File: src/rtl/bfm_link_1_1.sv
// bfm_link_1_1: point-to-point link model between a via output port and a
// downstream via input port. Accepts flits, drops those not addressed to
// NODE, buffers the rest with an arrival timestamp and presents each one
// downstream no earlier than LATENCY cycles after acceptance. Enqueued
// flits are checked for a consistent dst field and per-source counter
// continuity; any violation sets a sticky error flag.
//
// Optional feature: define BFM_LINK_STALL_EN to force in_ready_out low on
// every STALL_PERIOD-th cycle (cycle mod STALL_PERIOD == STALL_PERIOD-1).
module bfm_link_1_1 #(
    parameter int WIDTH        = 32,
    parameter int N            = 16,
    parameter int N_ADDR_WIDTH = $clog2(N),
    parameter int NODE         = 1,
    parameter int DEPTH        = 4,
    parameter int LATENCY      = 2,
    parameter int STALL_PERIOD = 4
) (
    input  logic                    clk,
    input  logic                    rst,
    input  logic [WIDTH-1:0]        in_data_in,
    input  logic [N_ADDR_WIDTH-1:0] in_dest_in,
    input  logic                    in_valid_in,
    output logic                    in_ready_out,
    output logic [WIDTH-1:0]        out_data_out,
    output logic                    out_valid_out,
    input  logic                    out_ready_in,
    output logic                    err_out,
    output logic [15:0]             pkt_count_out,
    output logic [15:0]             drop_count_out
);

    localparam int A  = N_ADDR_WIDTH;
    localparam int C  = WIDTH - 2*A - 8;
    localparam int PW = $clog2(DEPTH);

    logic [15:0]      cycle;
    logic [15:0]      cycle_next;
    logic [WIDTH-1:0] fifo_data [DEPTH];
    logic [15:0]      fifo_ts   [DEPTH];
    logic [PW-1:0]    rd_ptr;
    logic [PW-1:0]    wr_ptr;
    logic [PW:0]      occ;
    logic [PW:0]      occ_next;
    logic             ready_next;

    logic [N-1:0]     seq_valid;
    logic [C-1:0]     seq_last [N];

    logic [A-1:0]     hdr_src;
    logic [A-1:0]     hdr_dst;
    logic [C-1:0]     hdr_cnt;
    logic             hdr_bad;
    logic             seq_bad;

    logic             accept;
    logic             for_me;
    logic             push;
    logic             drop;
    logic             xfer;
    logic [PW-1:0]    cand_ptr;
    logic             cand_avail;
    logic [15:0]      cand_age;
    logic             load;

    assign hdr_src = in_data_in[WIDTH-1 -: A];
    assign hdr_dst = in_data_in[WIDTH-1-A -: A];
    assign hdr_cnt = in_data_in[C-1:0];

    assign accept = in_valid_in & in_ready_out;
    assign for_me = (in_dest_in == A'(NODE));
    assign push   = accept & for_me;
    assign drop   = accept & ~for_me;
    assign xfer   = out_valid_out & out_ready_in;

    assign hdr_bad = (hdr_dst != in_dest_in);
    assign seq_bad = seq_valid[hdr_src] && (hdr_cnt != seq_last[hdr_src] + C'(1));

    // The presented flit stays in the FIFO until it transfers, so the
    // load candidate is the entry behind it when a transfer pops the head.
    assign cand_ptr   = xfer ? rd_ptr + PW'(1) : rd_ptr;
    assign cand_avail = xfer ? (occ > (PW+1)'(1)) : (occ != '0);
    assign cand_age   = cycle - fifo_ts[cand_ptr];
    assign load       = (~out_valid_out | xfer) & cand_avail & (cand_age >= 16'(LATENCY));

    assign cycle_next = cycle + 16'd1;

    // Occupancy after this edge's enqueue and dequeue, and the ready it implies.
    always_comb begin
        occ_next = occ;
        if (push && !xfer) begin
            occ_next = occ + (PW+1)'(1);
        end else if (!push && xfer) begin
            occ_next = occ - (PW+1)'(1);
        end
`ifdef BFM_LINK_STALL_EN
        ready_next = (occ_next < (PW+1)'(DEPTH)) &&
                     ((cycle_next % 16'(STALL_PERIOD)) != 16'(STALL_PERIOD - 1));
`else
        ready_next = (occ_next < (PW+1)'(DEPTH));
`endif
    end

    // Free-running cycle counter used for timestamps.
    always_ff @(posedge clk or posedge rst) begin
        if (rst) begin
            cycle <= '0;
        end else begin
            cycle <= cycle_next;
        end
    end

    // FIFO storage; emptiness is tracked by the pointers, so no reset here.
    always_ff @(posedge clk) begin
        if (push) begin
            fifo_data[wr_ptr] <= in_data_in;
            fifo_ts[wr_ptr]   <= cycle;
        end
    end

    // FIFO pointers, occupancy and registered ingress ready.
    always_ff @(posedge clk or posedge rst) begin
        if (rst) begin
            wr_ptr       <= '0;
            rd_ptr       <= '0;
            occ          <= '0;
            in_ready_out <= 1'b0;
        end else begin
            if (push) begin
                wr_ptr <= wr_ptr + PW'(1);
            end
            if (xfer) begin
                rd_ptr <= rd_ptr + PW'(1);
            end
            occ          <= occ_next;
            in_ready_out <= ready_next;
        end
    end

    // Egress register: load the next eligible head, hold while stalled.
    always_ff @(posedge clk or posedge rst) begin
        if (rst) begin
            out_valid_out <= 1'b0;
            out_data_out  <= '0;
        end else if (load) begin
            out_valid_out <= 1'b1;
            out_data_out  <= fifo_data[cand_ptr];
        end else if (xfer) begin
            out_valid_out <= 1'b0;
        end
    end

    // Sequence table validity and sticky error flag.
    always_ff @(posedge clk or posedge rst) begin
        if (rst) begin
            seq_valid <= '0;
            err_out   <= 1'b0;
        end else if (push) begin
            seq_valid[hdr_src] <= 1'b1;
            if (hdr_bad || seq_bad) begin
                err_out <= 1'b1;
            end
        end
    end

    // Last counter seen per source; only meaningful where seq_valid is set.
    always_ff @(posedge clk) begin
        if (push) begin
            seq_last[hdr_src] <= hdr_cnt;
        end
    end

    // Delivered and dropped flit counters, wrapping at 16 bits.
    always_ff @(posedge clk or posedge rst) begin
        if (rst) begin
            pkt_count_out  <= '0;
            drop_count_out <= '0;
        end else begin
            if (xfer) begin
                pkt_count_out <= pkt_count_out + 16'd1;
            end
            if (drop) begin
                drop_count_out <= drop_count_out + 16'd1;
            end
        end
    end

endmodule

File: config.mk
export PLATFORM = asap7
export DESIGN_NAME = bfm_link_1_1
export DESIGN_NICKNAME = d
export VERILOG_FILES = /design/src/rtl/bfm_link_1_1.sv
export SDC_FILE = /design/constraint.sdc
export NUM_CORES = 1
export LEC_CHECK = 0
export BUFFER_PORTS_ARGS = -buffer_cell BUFx2_ASAP7_75t_R
export CORE_MARGIN = 1
export CORE_UTILIZATION = 65
export CORNER = TC
export CTS_BUF_LIST = BUFx4_ASAP7_75t_R
export DETAILED_ROUTE_END_ITERATION = 8
export PLACE_DENSITY = 0.87
export SLEW_MARGIN = 20
export SYNTH_ARGS = -nofsm -noshare
export SYNTH_HDL_FRONTEND = slang
export SYNTH_SLANG_ARGS = --single-unit
File: constraint.sdc
# times in ps, capacitances in fF
create_clock -name clk -period 980 [get_ports clk]
set_clock_uncertainty 10 [all_clocks]
set_input_delay 49 -clock clk [delete_from_list [all_inputs] [get_ports clk]]
set_output_delay 49 -clock clk [all_outputs]
set_load 3 [all_outputs]
==> results of run 1 <==
==> worst reg2reg max path, delay by kind of cell (launching register included) <==
family / cells / stage delay, ps
simple gates: 7 / 433
buf+inv: 3 / 123
fa+ha+maj: 3 / 102
xor+xnor: 2 / 79
flops: 1 / 69
compound gates: 1 / 38
==> registers in the layout, indices dropped and copies added (netlist names) <==
signal,cells
pkt_count_out,16
out_data_out,32
fifo_ts,64
occ,3
out_valid_out,1
rd_ptr,2
err_out,1
seq_last,256
fifo_data,128
seq_valid,16
in_ready_out,1
wr_ptr,2
cycle,16
drop_count_out,16
==> path summary, 6_finish.rpt <==
check,startpoint,endpoint,slack [ps],cells after the start
setup / recovery,out_valid_out,out_data_out[20],117,16
hold / removal,in_data_in[15],seq_last[1][15],8,3
setup reg to reg,out_valid_out,out_data_out[20],117,16
hold reg to reg,fifo_ts[1][15],fifo_ts[1][15],43,1
max in group asynchronous,rst,drop_count_out[1],819,6
min in group asynchronous,rst,rd_ptr[0],9,5
==> cell type report <==
type | count | area (µm²)
inverter | 295 | 13.05
tie | 106 | 4.636
fill | 2935 | 193.6
timing repair buffer | 232 | 17.76
multi-input combinational | 2120 | 211.5
tap | 233 | 6.794
clock inverter | 14 | 0.8602
clock buffer | 139 | 14.19
sequential | 554 | 170.8
==> per-layer routing <==
metal / up-vias / wire length [µm]
M2: 15776 / 2863
M3: 2244 / 4209
M6: 0 / 1
M7: - / 0
M1: 11190 / -
M4: 233 / 1254
M5: 2 / 206
==> power by group through the flow <==
stage               Combinational [W]  Clock, W  Sequential [W]
finish                        0.00114  0.000488        0.000972
floorplan                     0.00103         0        0.000979
detailed placement            0.00111         0        0.000993
global placement              0.00109         0        0.000990
CTS                           0.00113  0.000489        0.000971
global route                  0.00118  0.000513        0.000978
==> cells by family (layout without fill, tap and decap cells) <==
kind of cell    Yosys count  count (layout)  share of synthesized area, %
compound gates          941             941                         23.72
xor+xnor                 78              78                         3.012
fa+ha+maj                10              10                        0.3331
buf+inv                 563             680                         8.050
flops                   554             554                         41.08
other cells               1             106                       0.01052
simple gates           1091            1091                         23.79
==> metrics by stage <==
stage / std cells / instance area (µm²) / power, W / worst slack (ps)
5_1_grt: 3693 / 439.6 / 0.002671 / 97.52
4_1_cts: 3685 / 438.8 / 0.002586 / 128.9
3_5_place_dp: 3443 / 417.2 / 0.002107 / 135.3
6_report: 3693 / 439.6 / 0.002597 / 117.0
3_3_place_gp: 3443 / 417.2 / 0.002082 / 151.3
2_1_floorplan: 3343 / 420.5 / 0.002006 / 336.8
==> cells in the final DEF (no fill, tap or decap), drive strengths merged, types with 3 or more instances in the layout <==
cell type  instances
DFFHQN           448
OR2               33
DFFASRHQN        106
NAND3              7
OAI22             29
AOI22              4
AO211              8
AO31               3
MAJ                9
OA22               4
OR3              135
AO22               7
AO32               4
AND2             121
AO21             456
OAI21             27
OA211            259
NOR2             339
BUF              371
XOR2              16
INV              309
XNOR2             62
OR5               45
AND3              66
AOI211             9
AND5               5
NOR3               7
OR4               14
OA21              96
NAND2            282
TIEHI            106
AND4              37
AOI21             26
==> metrics.csv, run 1 <==
metric,value,unit
outcome,completed,
most frequent cell after synthesis,AO21x1,
vias per inst,7.973,
Leakage,371.1,nW
CP Cell Sequence,INVx3 > AND3x1 > XNOR2x1 > BUFx3 > INVx2 > OR2x2 > AND2x2 > FAx1 > MAJx2 > MAJx2 > XNOR2x2 > OR5x1 > OR2x2 > OR5x1 > OR5x1 > OA211x2,
n_diodes,0,
Root Driver,BUFx4,
Final period util,88.06,%
Critical Path End Type,flop,
"Async S/R FF share, synth",19.13,%
1st-iter DRT viols,857,
Worst EP arrival,952,ps
crit path launch type,flop,
FP Rows,93,
Post-CTS Setup Repair Bufs,0,
worst path buffer plus inverter count,3,
"CP delay by family, top",simple AND/OR/NAND/NOR gates,
Slowest cell on crit path,OR5x1,
Total Routing Usage GR,13.59,%
Routed wire per std cell,2.311,µm
Bufs on Longest Clock Path,3,
Logic pwr share,43.8,%
vias in the first global route,26909,
GP Congestion,0.5951,
hpwl dp,5351,µm
Net Sw Power,0.0009142,W
final hold vios,0,
Num CTS Buffers,92,
"Reg clk slew, reported paths",18,ps
synth top area cells,"DFFHQNx1 31%, DFFASRHQNx1 9.7%, AO21x1 9.6%, OA211x2 7.3%, NOR2x1 7.1%",
Final Max Slew Viols,0,
P&R area growth vs syn,5.715,%
CTS tree,done,
Core Footprint,633.2,µm²
Hold Crit Class,input pin to flop,
H-Tree Depth,3,
worst setup path class,flop to flop,
drt first pass iters,4,
GR M2 Demand/Resource,32.07,%
die width,27.29,µm
num ports,107,
unrepaired setup endpoints after global routing,no,
Netlist cell types,52,
post-CTS sizing,0,
worst vdd ir,2.883,mV
antenna-violating nets left,0,
CTS sink cnt,554,
Switching Fraction,35.20,%
share of cells above drive strength 1,29.25,%
mean area per synthesized cell,0.1284,µm²
CP required,1069,ps
Die Ht,27.29,µm
Max-slew headroom,26.37,%
Final nets,3442,
number of remaining DRC errors,0,
Util after Layout,69.43,%
die area,745.0,µm²
mapped cell area,415.9,µm²
P_int,0.001683,W
worst slew pin tran,235.6,ps
sequential power share,37.4,%
CTS Hold Buffers Added,89,
aggregate negative setup slack,0,ps
final WL,8535,µm
# setup viols final,0,
Yosys top cell area share,31.41,%
Most used DFF post-synth,DFFHQNx1,
max incr delay on CP,117,ps
Initial Util,65.67,%
Max Clk Rate,1159,MHz
power share of the clock group,18.8,%
fin crit period,863.0,ps
post-synth top area cell,DFFHQNx1,
register area share after synthesis,41.08,%
synthesized netlist cell count,3238,
Power Dens Cells,5908,mW/mm²
Port Buf Inserts,106,
Vias,29445,
GRT overflow,0,
M3 GRT Util,28.23,%
CP max FO,39,
largest net degree at the start of global routing,107,
synth cell count leaders,"456 x AO21x1, 448 x DFFHQNx1, 339 x NOR2x1, 290 x INVx1, 281 x NAND2x1",
crit-path most repeated cell,OR5x1,
synth warn,1,
hold slack,7.856,ps
flop and latch count out of synthesis,554,
grt peak-use layer,M2,
later-pin clock latency in the skew report,111,ps
M4 GRT Util,3.532,%
first-pass GRT wire length,13400,µm
max-cap check violation count,0,
(Power assumes the default switching activity.)
==> run 2, diff against run 1 <==
Settings changed: CAP_MARGIN set to 20, MAX_ROUTING_LAYER set to M5.
==> run 2 against run 1 <==
Effect of this change: the run now ends with max-slew violations unresolved; setup slack got worse by 5.1 ps; utilization about the same; via count increased by 0.70%; first-iteration DRC count decreased by 15%; count of clock-buffer cells in the layout unchanged; cell count unchanged; critical path type unchanged; largest cell class unchanged.
==> metrics.csv, run 2 (synthesis results as in run 1) <==
metric,value,unit,change
Port Buf Inserts,106,,unchanged
Layout fillers,2913,,was 2935
outcome,"complete, but fails checks",,was completed
worst path buffer plus inverter count,3,,unchanged
CTS tree,done,,unchanged
R2R Path End,out_data_out[16],,was out_data_out[20]
Worst EP arrival,958,ps,was 952 ps
max-cap check violation count,0,,unchanged
M4 wire length,1227,µm,was 1254 µm
sequential power share,37.3,%,was 37.4%
Max-slew headroom,-2.968,%,was 26.37%
largest reg by FF count,seq_last,,unchanged
CP max FO,39,,unchanged
antenna-violating nets left,0,,unchanged
Top Registers,"seq_last x256, fifo_data x128, fifo_ts x64",,unchanged
P_int,0.001683,W,about the same
CTS sink cnt,554,,unchanged
Leakage,370.8,nW,was 371.1 nW
power share of the clock group,19.0,%,was 18.8%
"CP delay by family, top",simple AND/OR/NAND/NOR gates,,unchanged
Switching Fraction,35.37,%,was 35.20%
later-pin clock latency in the skew report,114,ps,was 111 ps
worst setup path class,flop to flop,,unchanged
WHS Path Cells,4,,was 3
vias per inst,8.029,,was 7.973
failing checks,max-slew violations,,
Logic pwr share,43.7,%,was 43.8%
Final nets,3441,,was 3442
"commonest cells after routing, fill and taps aside","456 x AO21x1, 448 x DFFHQNx1, 339 x NOR2x1, 289 x INVx1, 281 x NAND2x1",,"was 456 x AO21x1, 448 x DFFHQNx1, 339 x NOR2x1, 290 x INVx1, 281 x NAND2x1"
first-pass GRT wire length,13460,µm,was 13400 µm
multi-input combinational cell area,211.5,µm²,unchanged
wl on M2,2976,µm,was 2863 µm
Num CTS Buffers,93,,was 92
Hold Crit Class,input pin to flop,,unchanged
number of remaining DRC errors,0,,unchanged
Slowest cell on crit path,OR5x1,,unchanged
Post-CTS Setup Repair Bufs,0,,unchanged
GP Congestion,0.6611,,was 0.5951
Max Clk Rate,1152,MHz,was 1159 MHz
Final period util,88.58,%,was 88.06%
max reg flops,256,,unchanged
share of cells above drive strength 1,29.28,%,was 29.25%
Net Sw Power,0.0009213,W,was 0.0009142 W
worst slew pin tran,329.5,ps,was 235.6 ps
final WL,8631,µm,was 8535 µm
worst reg2reg path startpoint,rd_ptr[0],,was out_valid_out
crit-path most repeated cell,OR5x1,,unchanged
FP Rows,93,,unchanged
largest net degree at the start of global routing,107,,unchanged
Power Dens Cells,5926,mW/mm²,was 5908 mW/mm²
CP Cell Sequence,INVx2 > AND3x1 > XNOR2x1 > BUFx3 > INVx2 > OR2x2 > AND2x2 > FAx1 > MAJx2 > MAJx2 > XNOR2x2 > OR5x1 > OR2x2 > OR5x1 > OR5x1 > OA211x2,,was INVx3 > AND3x1 > XNOR2x1 > BUFx3 > INVx2 > OR2x2 > AND2x2 > FAx1 > MAJx2 > MAJx2 > XNOR2x2 > OR5x1 > OR2x2 > OR5x1 > OR5x1 > OA211x2
Core Footprint,633.2,µm²,unchanged
hpwl dp,5393,µm,was 5351 µm
drt first pass iters,6,,was 4
Die Ht,27.29,µm,unchanged
unrepaired setup endpoints after global routing,no,,unchanged
# setup viols final,0,,unchanged
Critical Path End Type,flop,,unchanged
Final Max Slew Viols,27,,was 0
GRT overflow,0,,unchanged
final hold vios,0,,unchanged
max incr delay on CP,117,ps,about the same
H-Tree Depth,3,,unchanged
Reg area,170.8,µm²,unchanged
Root Driver,BUFx4,,unchanged
P&R area growth vs syn,5.690,%,was 5.715%
Total Routing Usage GR,17.82,%,was 13.59%
Bufs on Longest Clock Path,3,,unchanged
1st-iter DRT viols,727,,was 857
num ports,107,,unchanged
aggregate negative setup slack,0,ps,unchanged
"Reg clk slew, reported paths",19,ps,was 18 ps
R2R cell count,16,,unchanged
Vias,29652,,was 29445
overall power,0.002605,W,was 0.002597 W
DR WL M3,4238,µm,was 4209 µm
worst vdd ir,4.393,mV,was 2.883 mV
crit path launch type,flop,,unchanged
die width,27.29,µm,unchanged
min-delay src,in_valid_in,,was in_data_in[15]
"most common cell after layout, fill and taps aside",AO21x1,,unchanged
CP required,1070,ps,was 1069 ps
hold path endpoint,drop_count_out[0],,was seq_last[1][15]
fin crit period,868.0,ps,was 863.0 ps
Routed wire per std cell,2.337,µm,was 2.311 µm
n_diodes,0,,unchanged
R2R setup slack,112,ps,was 117 ps
vias in the first global route,26814,,was 26909
die area,745.0,µm²,unchanged
Initial Util,65.67,%,unchanged
run 2: layout make-up:
type	instances	share of cell area (%)
Inverter	295	2.969
Sequential cell	554	38.86
Tie cell	106	1.055
Tap cell	233	1.546
Clock inverter	16	0.2388
Timing Repair Buffer	230	3.974
Clock buffer	139	3.228
Multi-Input combinational cell	2120	48.13
run 2: metal layers:
layer,track usage (%),part of all wire (%)
M5,2.581,2.2
M3,28.37,49
M4,2.969,14
M7,-,0
M6,-,0
M2,32.81,34
run 2: worst register-to-register path, stage by stage (launching register included):
cell and delay [ps]:
DFFASRHQNx1 67, INVx2 54, AND3x1 102, XNOR2x1 40, BUFx3 58, INVx2 19, OR2x2 28, AND2x2 23
FAx1 35, MAJx2 38, MAJx2 30, XNOR2x2 37, OR5x1 52, OR2x2 27, OR5x1 117, OR5x1 80
OA211x2 39
run 2: what timing repair did:
item                                    in CTS  in global routing
resized for setup                            0                  0
endpoints found under the setup margin       0                  0
endpoints found under the hold margin      426                 25
hold buffers                                87                  6
run 2: power groups by stage:
stage               combinational [W]  clock (W)  sequential, W
floorplan                     0.00103          0       0.000979
global placement              0.00109          0       0.000990
detailed placement            0.00112          0       0.000993
CTS                           0.00113   0.000494       0.000971
global route                  0.00118   0.000519       0.000977
finish                        0.00114   0.000495       0.000972
run 2: how the worst max path moves through the flow:
stage	startpoint	to	slack (ps)	cells past startpoint
finish	rd_ptr[0]	out_data_out[16]	112	16
global route	rd_ptr[0]	out_data_out[16]	98	15
CTS	rd_ptr[0]	out_data_out[31]	129	16
detailed placement	rd_ptr[0]	out_data_out[31]	137	16
global placement	out_ready_in	out_data_out[17]	152	16
floorplan	out_valid_out	out_data_out[0]	337	16
run 2: per-stage QoR:
stage / util, % / hold WS (ps) / setup slack, ps / std cells / area, µm²
after global placement: 65.89 / 42.29 / 151.7 / 3443 / 417.2
after CTS: 69.30 / 0.2948 / 129.4 / 3685 / 438.8
after detailed placement: 65.89 / 43.05 / 136.6 / 3443 / 417.2
after floorplan: - / 40.69 / 336.8 / 3343 / 420.5
final: 69.41 / 3.792 / 112.0 / 3693 / 439.5
after global routing: 69.41 / 0.06781 / 97.66 / 3693 / 439.5
==> run 3, diff against run 2 <==
Settings changed: GPL_TIMING_DRIVEN set to 0.
==> run 3 against run 2 <==
Effect of this change: the flow now finishes without violations; critical path type unchanged; global-route usage up 2.9 points; critical endpoint is now out_data_out[9]; clock power about the same; via count up 6.3%; largest cell class unchanged.
==> metrics.csv, run 3 (synthesis results as in run 1) <==
metric,value,unit,change
Core Footprint,633.2,µm²,unchanged
CP Cell Sequence,INVx3 > BUFx3 > NAND2x1 > AND3x1 > OR5x1 > AND2x2 > FAx1 > MAJx2 > MAJx2 > XNOR2x2 > OR5x1 > OR2x2 > OR5x1 > BUFx3 > OR5x1 > OA211x2,,was INVx2 > AND3x1 > XNOR2x1 > BUFx3 > INVx2 > OR2x2 > AND2x2 > FAx1 > MAJx2 > MAJx2 > XNOR2x2 > OR5x1 > OR2x2 > OR5x1 > OR5x1 > OA211x2
Final Max Slew Viols,0,,was 27
aggregate negative setup slack,0,ps,unchanged
"CP delay by family, top",simple AND/OR/NAND/NOR gates,,unchanged
Slowest cell on crit path,DFFASRHQNx1,,was OR5x1
CP required,1071,ps,was 1070 ps
GRT overflow,0,,unchanged
crit path launch type,flop,,unchanged
final hold vios,0,,unchanged
hpwl dp,7407,µm,was 5393 µm
die area,745.0,µm²,unchanged
Worst EP arrival,826,ps,was 958 ps
wl on M2,3092,µm,was 2976 µm
Initial Util,65.67,%,unchanged
GP Congestion,0.7131,,was 0.6611
1st-iter DRT viols,784,,was 727
number of remaining DRC errors,0,,unchanged
Root Driver,BUFx4,,unchanged
Bufs on Longest Clock Path,3,,unchanged
unrepaired setup endpoints after global routing,no,,unchanged
vias per inst,8.035,,was 8.029
"Reg clk slew, reported paths",18,ps,was 19 ps
antenna-violating nets left,0,,unchanged
fin crit period,735.1,ps,was 868.0 ps
CTS sink cnt,554,,unchanged
max reg flops,256,,unchanged
Top Registers,"seq_last x256, fifo_data x128, fifo_ts x64",,unchanged
worst reg2reg path startpoint,out_valid_out,,was rd_ptr[0]
"most common cell after layout, fill and taps aside",AO21x1,,unchanged
CP max FO,10,,was 39
Max-slew headroom,50.29,%,was -2.968%
H-Tree Depth,3,,unchanged
Vias,31528,,was 29652
Hold Crit Class,input pin to flop,,unchanged
worst path buffer plus inverter count,3,,unchanged
first-pass GRT wire length,15110,µm,was 13460 µm
hold path endpoint,seq_last[5][10],,was drop_count_out[0]
min-delay src,in_data_in[10],,was in_valid_in
Final nets,3672,,was 3441
Layout fillers,3007,,was 2913
num ports,107,,unchanged
Critical Path End Type,flop,,unchanged
later-pin clock latency in the skew report,112,ps,was 114 ps
die width,27.29,µm,unchanged
max incr delay on CP,91,ps,was 117 ps
share of cells above drive strength 1,33.70,%,was 29.28%
Port Buf Inserts,105,,was 106
R2R setup slack,245,ps,was 112 ps
Post-Layout Inst Area,457.0,µm²,was 439.5 µm²
worst setup path class,flop to flop,,unchanged
max-cap check violation count,0,,unchanged
Power Dens Cells,5908,mW/mm²,was 5926 mW/mm²
crit-path most repeated cell,OR5x1,,unchanged
R2R Path End,out_data_out[9],,was out_data_out[16]
worst vdd ir,3.112,mV,was 4.393 mV
R2R cell count,16,,unchanged
CTS tree,done,,unchanged
worst slew pin tran,159.1,ps,was 329.5 ps
n_diodes,0,,unchanged
Final period util,75.01,%,was 88.58%
FP Rows,93,,unchanged
outcome,completed,,"was complete, but fails checks"
Max Clk Rate,1360,MHz,was 1152 MHz
final WL,10030,µm,was 8631 µm
largest reg by FF count,seq_last,,unchanged
Total Routing Usage GR,20.68,%,was 17.82%
largest net degree at the start of global routing,49,,was 107
M4 wire length,1555,µm,was 1227 µm
DR WL M3,5099,µm,was 4238 µm
vias in the first global route,28757,,was 26814
Die Ht,27.29,µm,unchanged
Num CTS Buffers,95,,was 93
WHS Path Cells,4,,unchanged
stages on the worst setup path,16,,unchanged
dpl cell area,435.7,µm²,was 417.2 µm²
# setup viols final,0,,unchanged
critical path startpoint,out_valid_out,,was rd_ptr[0]
drt first pass iters,4,,was 6
post-CTS sizing,0,,unchanged
"commonest cells after routing, fill and taps aside","456 x AO21x1, 448 x DFFHQNx1, 434 x BUFx2, 339 x NOR2x1, 289 x INVx1",,"was 456 x AO21x1, 448 x DFFHQNx1, 339 x NOR2x1, 289 x INVx1, 281 x NAND2x1"
Leakage,393.9,nW,was 370.8 nW
P&R area growth vs syn,9.894,%,was 5.690%
Routed wire per std cell,2.556,µm,was 2.337 µm
-- run 3: how the worst max path moves through the flow --
stage / to / slack (ps)
floorplan: out_data_out[0] / 337
global placement: out_data_out[9] / 276
detailed placement: out_data_out[7] / 269
CTS: out_data_out[9] / 259
global route: out_data_out[9] / 236
finish: out_data_out[9] / 245
-- run 3: area by class of cell --
class                           instances  area [µm²]  share of cell area, %
Timing Repair Buffer                  191       14.54                  3.181
Clock inverter                         22       1.400                 0.3063
Inverter                              295       13.06                  2.859
Tap cell                              233       6.794                  1.487
Tie cell                              106       4.636                  1.015
Clock buffer                          135       13.78                  3.015
Buffer                                268       20.46                  4.476
Sequential cell                       554       170.8                  37.38
Multi-Input combinational cell       2120       211.5                  46.28
-- run 3: routing by layer --
layer,GRT usage (%),vias to the layer above,part of all wire (%)
M4,4.594,297,16
M5,3.057,0,2.8
M6,-,0,0
M7,-,-,0
M1,-,11650,-
M2,35.00,16870,31
M3,34.45,2711,51
-- run 3: worst min-delay path, cell delays in order --
cell	delay, ps
BUFx2	15
BUFx2	21
BUFx2	30
AO21x1	26
-- run 3: repair_timing --
action / 4_1_cts / 5_1_grt
setup buffers: 0 / 0
hold buffers: 71 / 13
endpoints found under the setup margin: 0 / 0
endpoints found under the hold margin: 472 / 33
-- run 3: power by group --
part           internal (W)  leakage (nW)  switching [W]
Clock              0.000249          17.4       0.000243
Sequential         0.000873           115      0.0000955
Combinational      0.000612           262       0.000627
-- run 3: metrics by stage --
| step | hold slack [ps] | setup WS (ps) | instances | utilization (%) | power (W) |
|---|---|---|---|---|---|
| final | 8.047 | 244.9 | 3924 | 72.17 | 0.002700 |
| after global routing | 0.3299 | 236.4 | 3924 | 72.17 | 0.002766 |
| after CTS | 0.7659 | 259.4 | 3911 | 72.02 | 0.002677 |
| after detailed placement | 42.58 | 269.1 | 3683 | 68.81 | 0.002197 |
| after global placement | 41.85 | 276.1 | 3681 | 68.68 | 0.002172 |
| after floorplan | 40.69 | 336.8 | 3343 | - | 0.002006 |
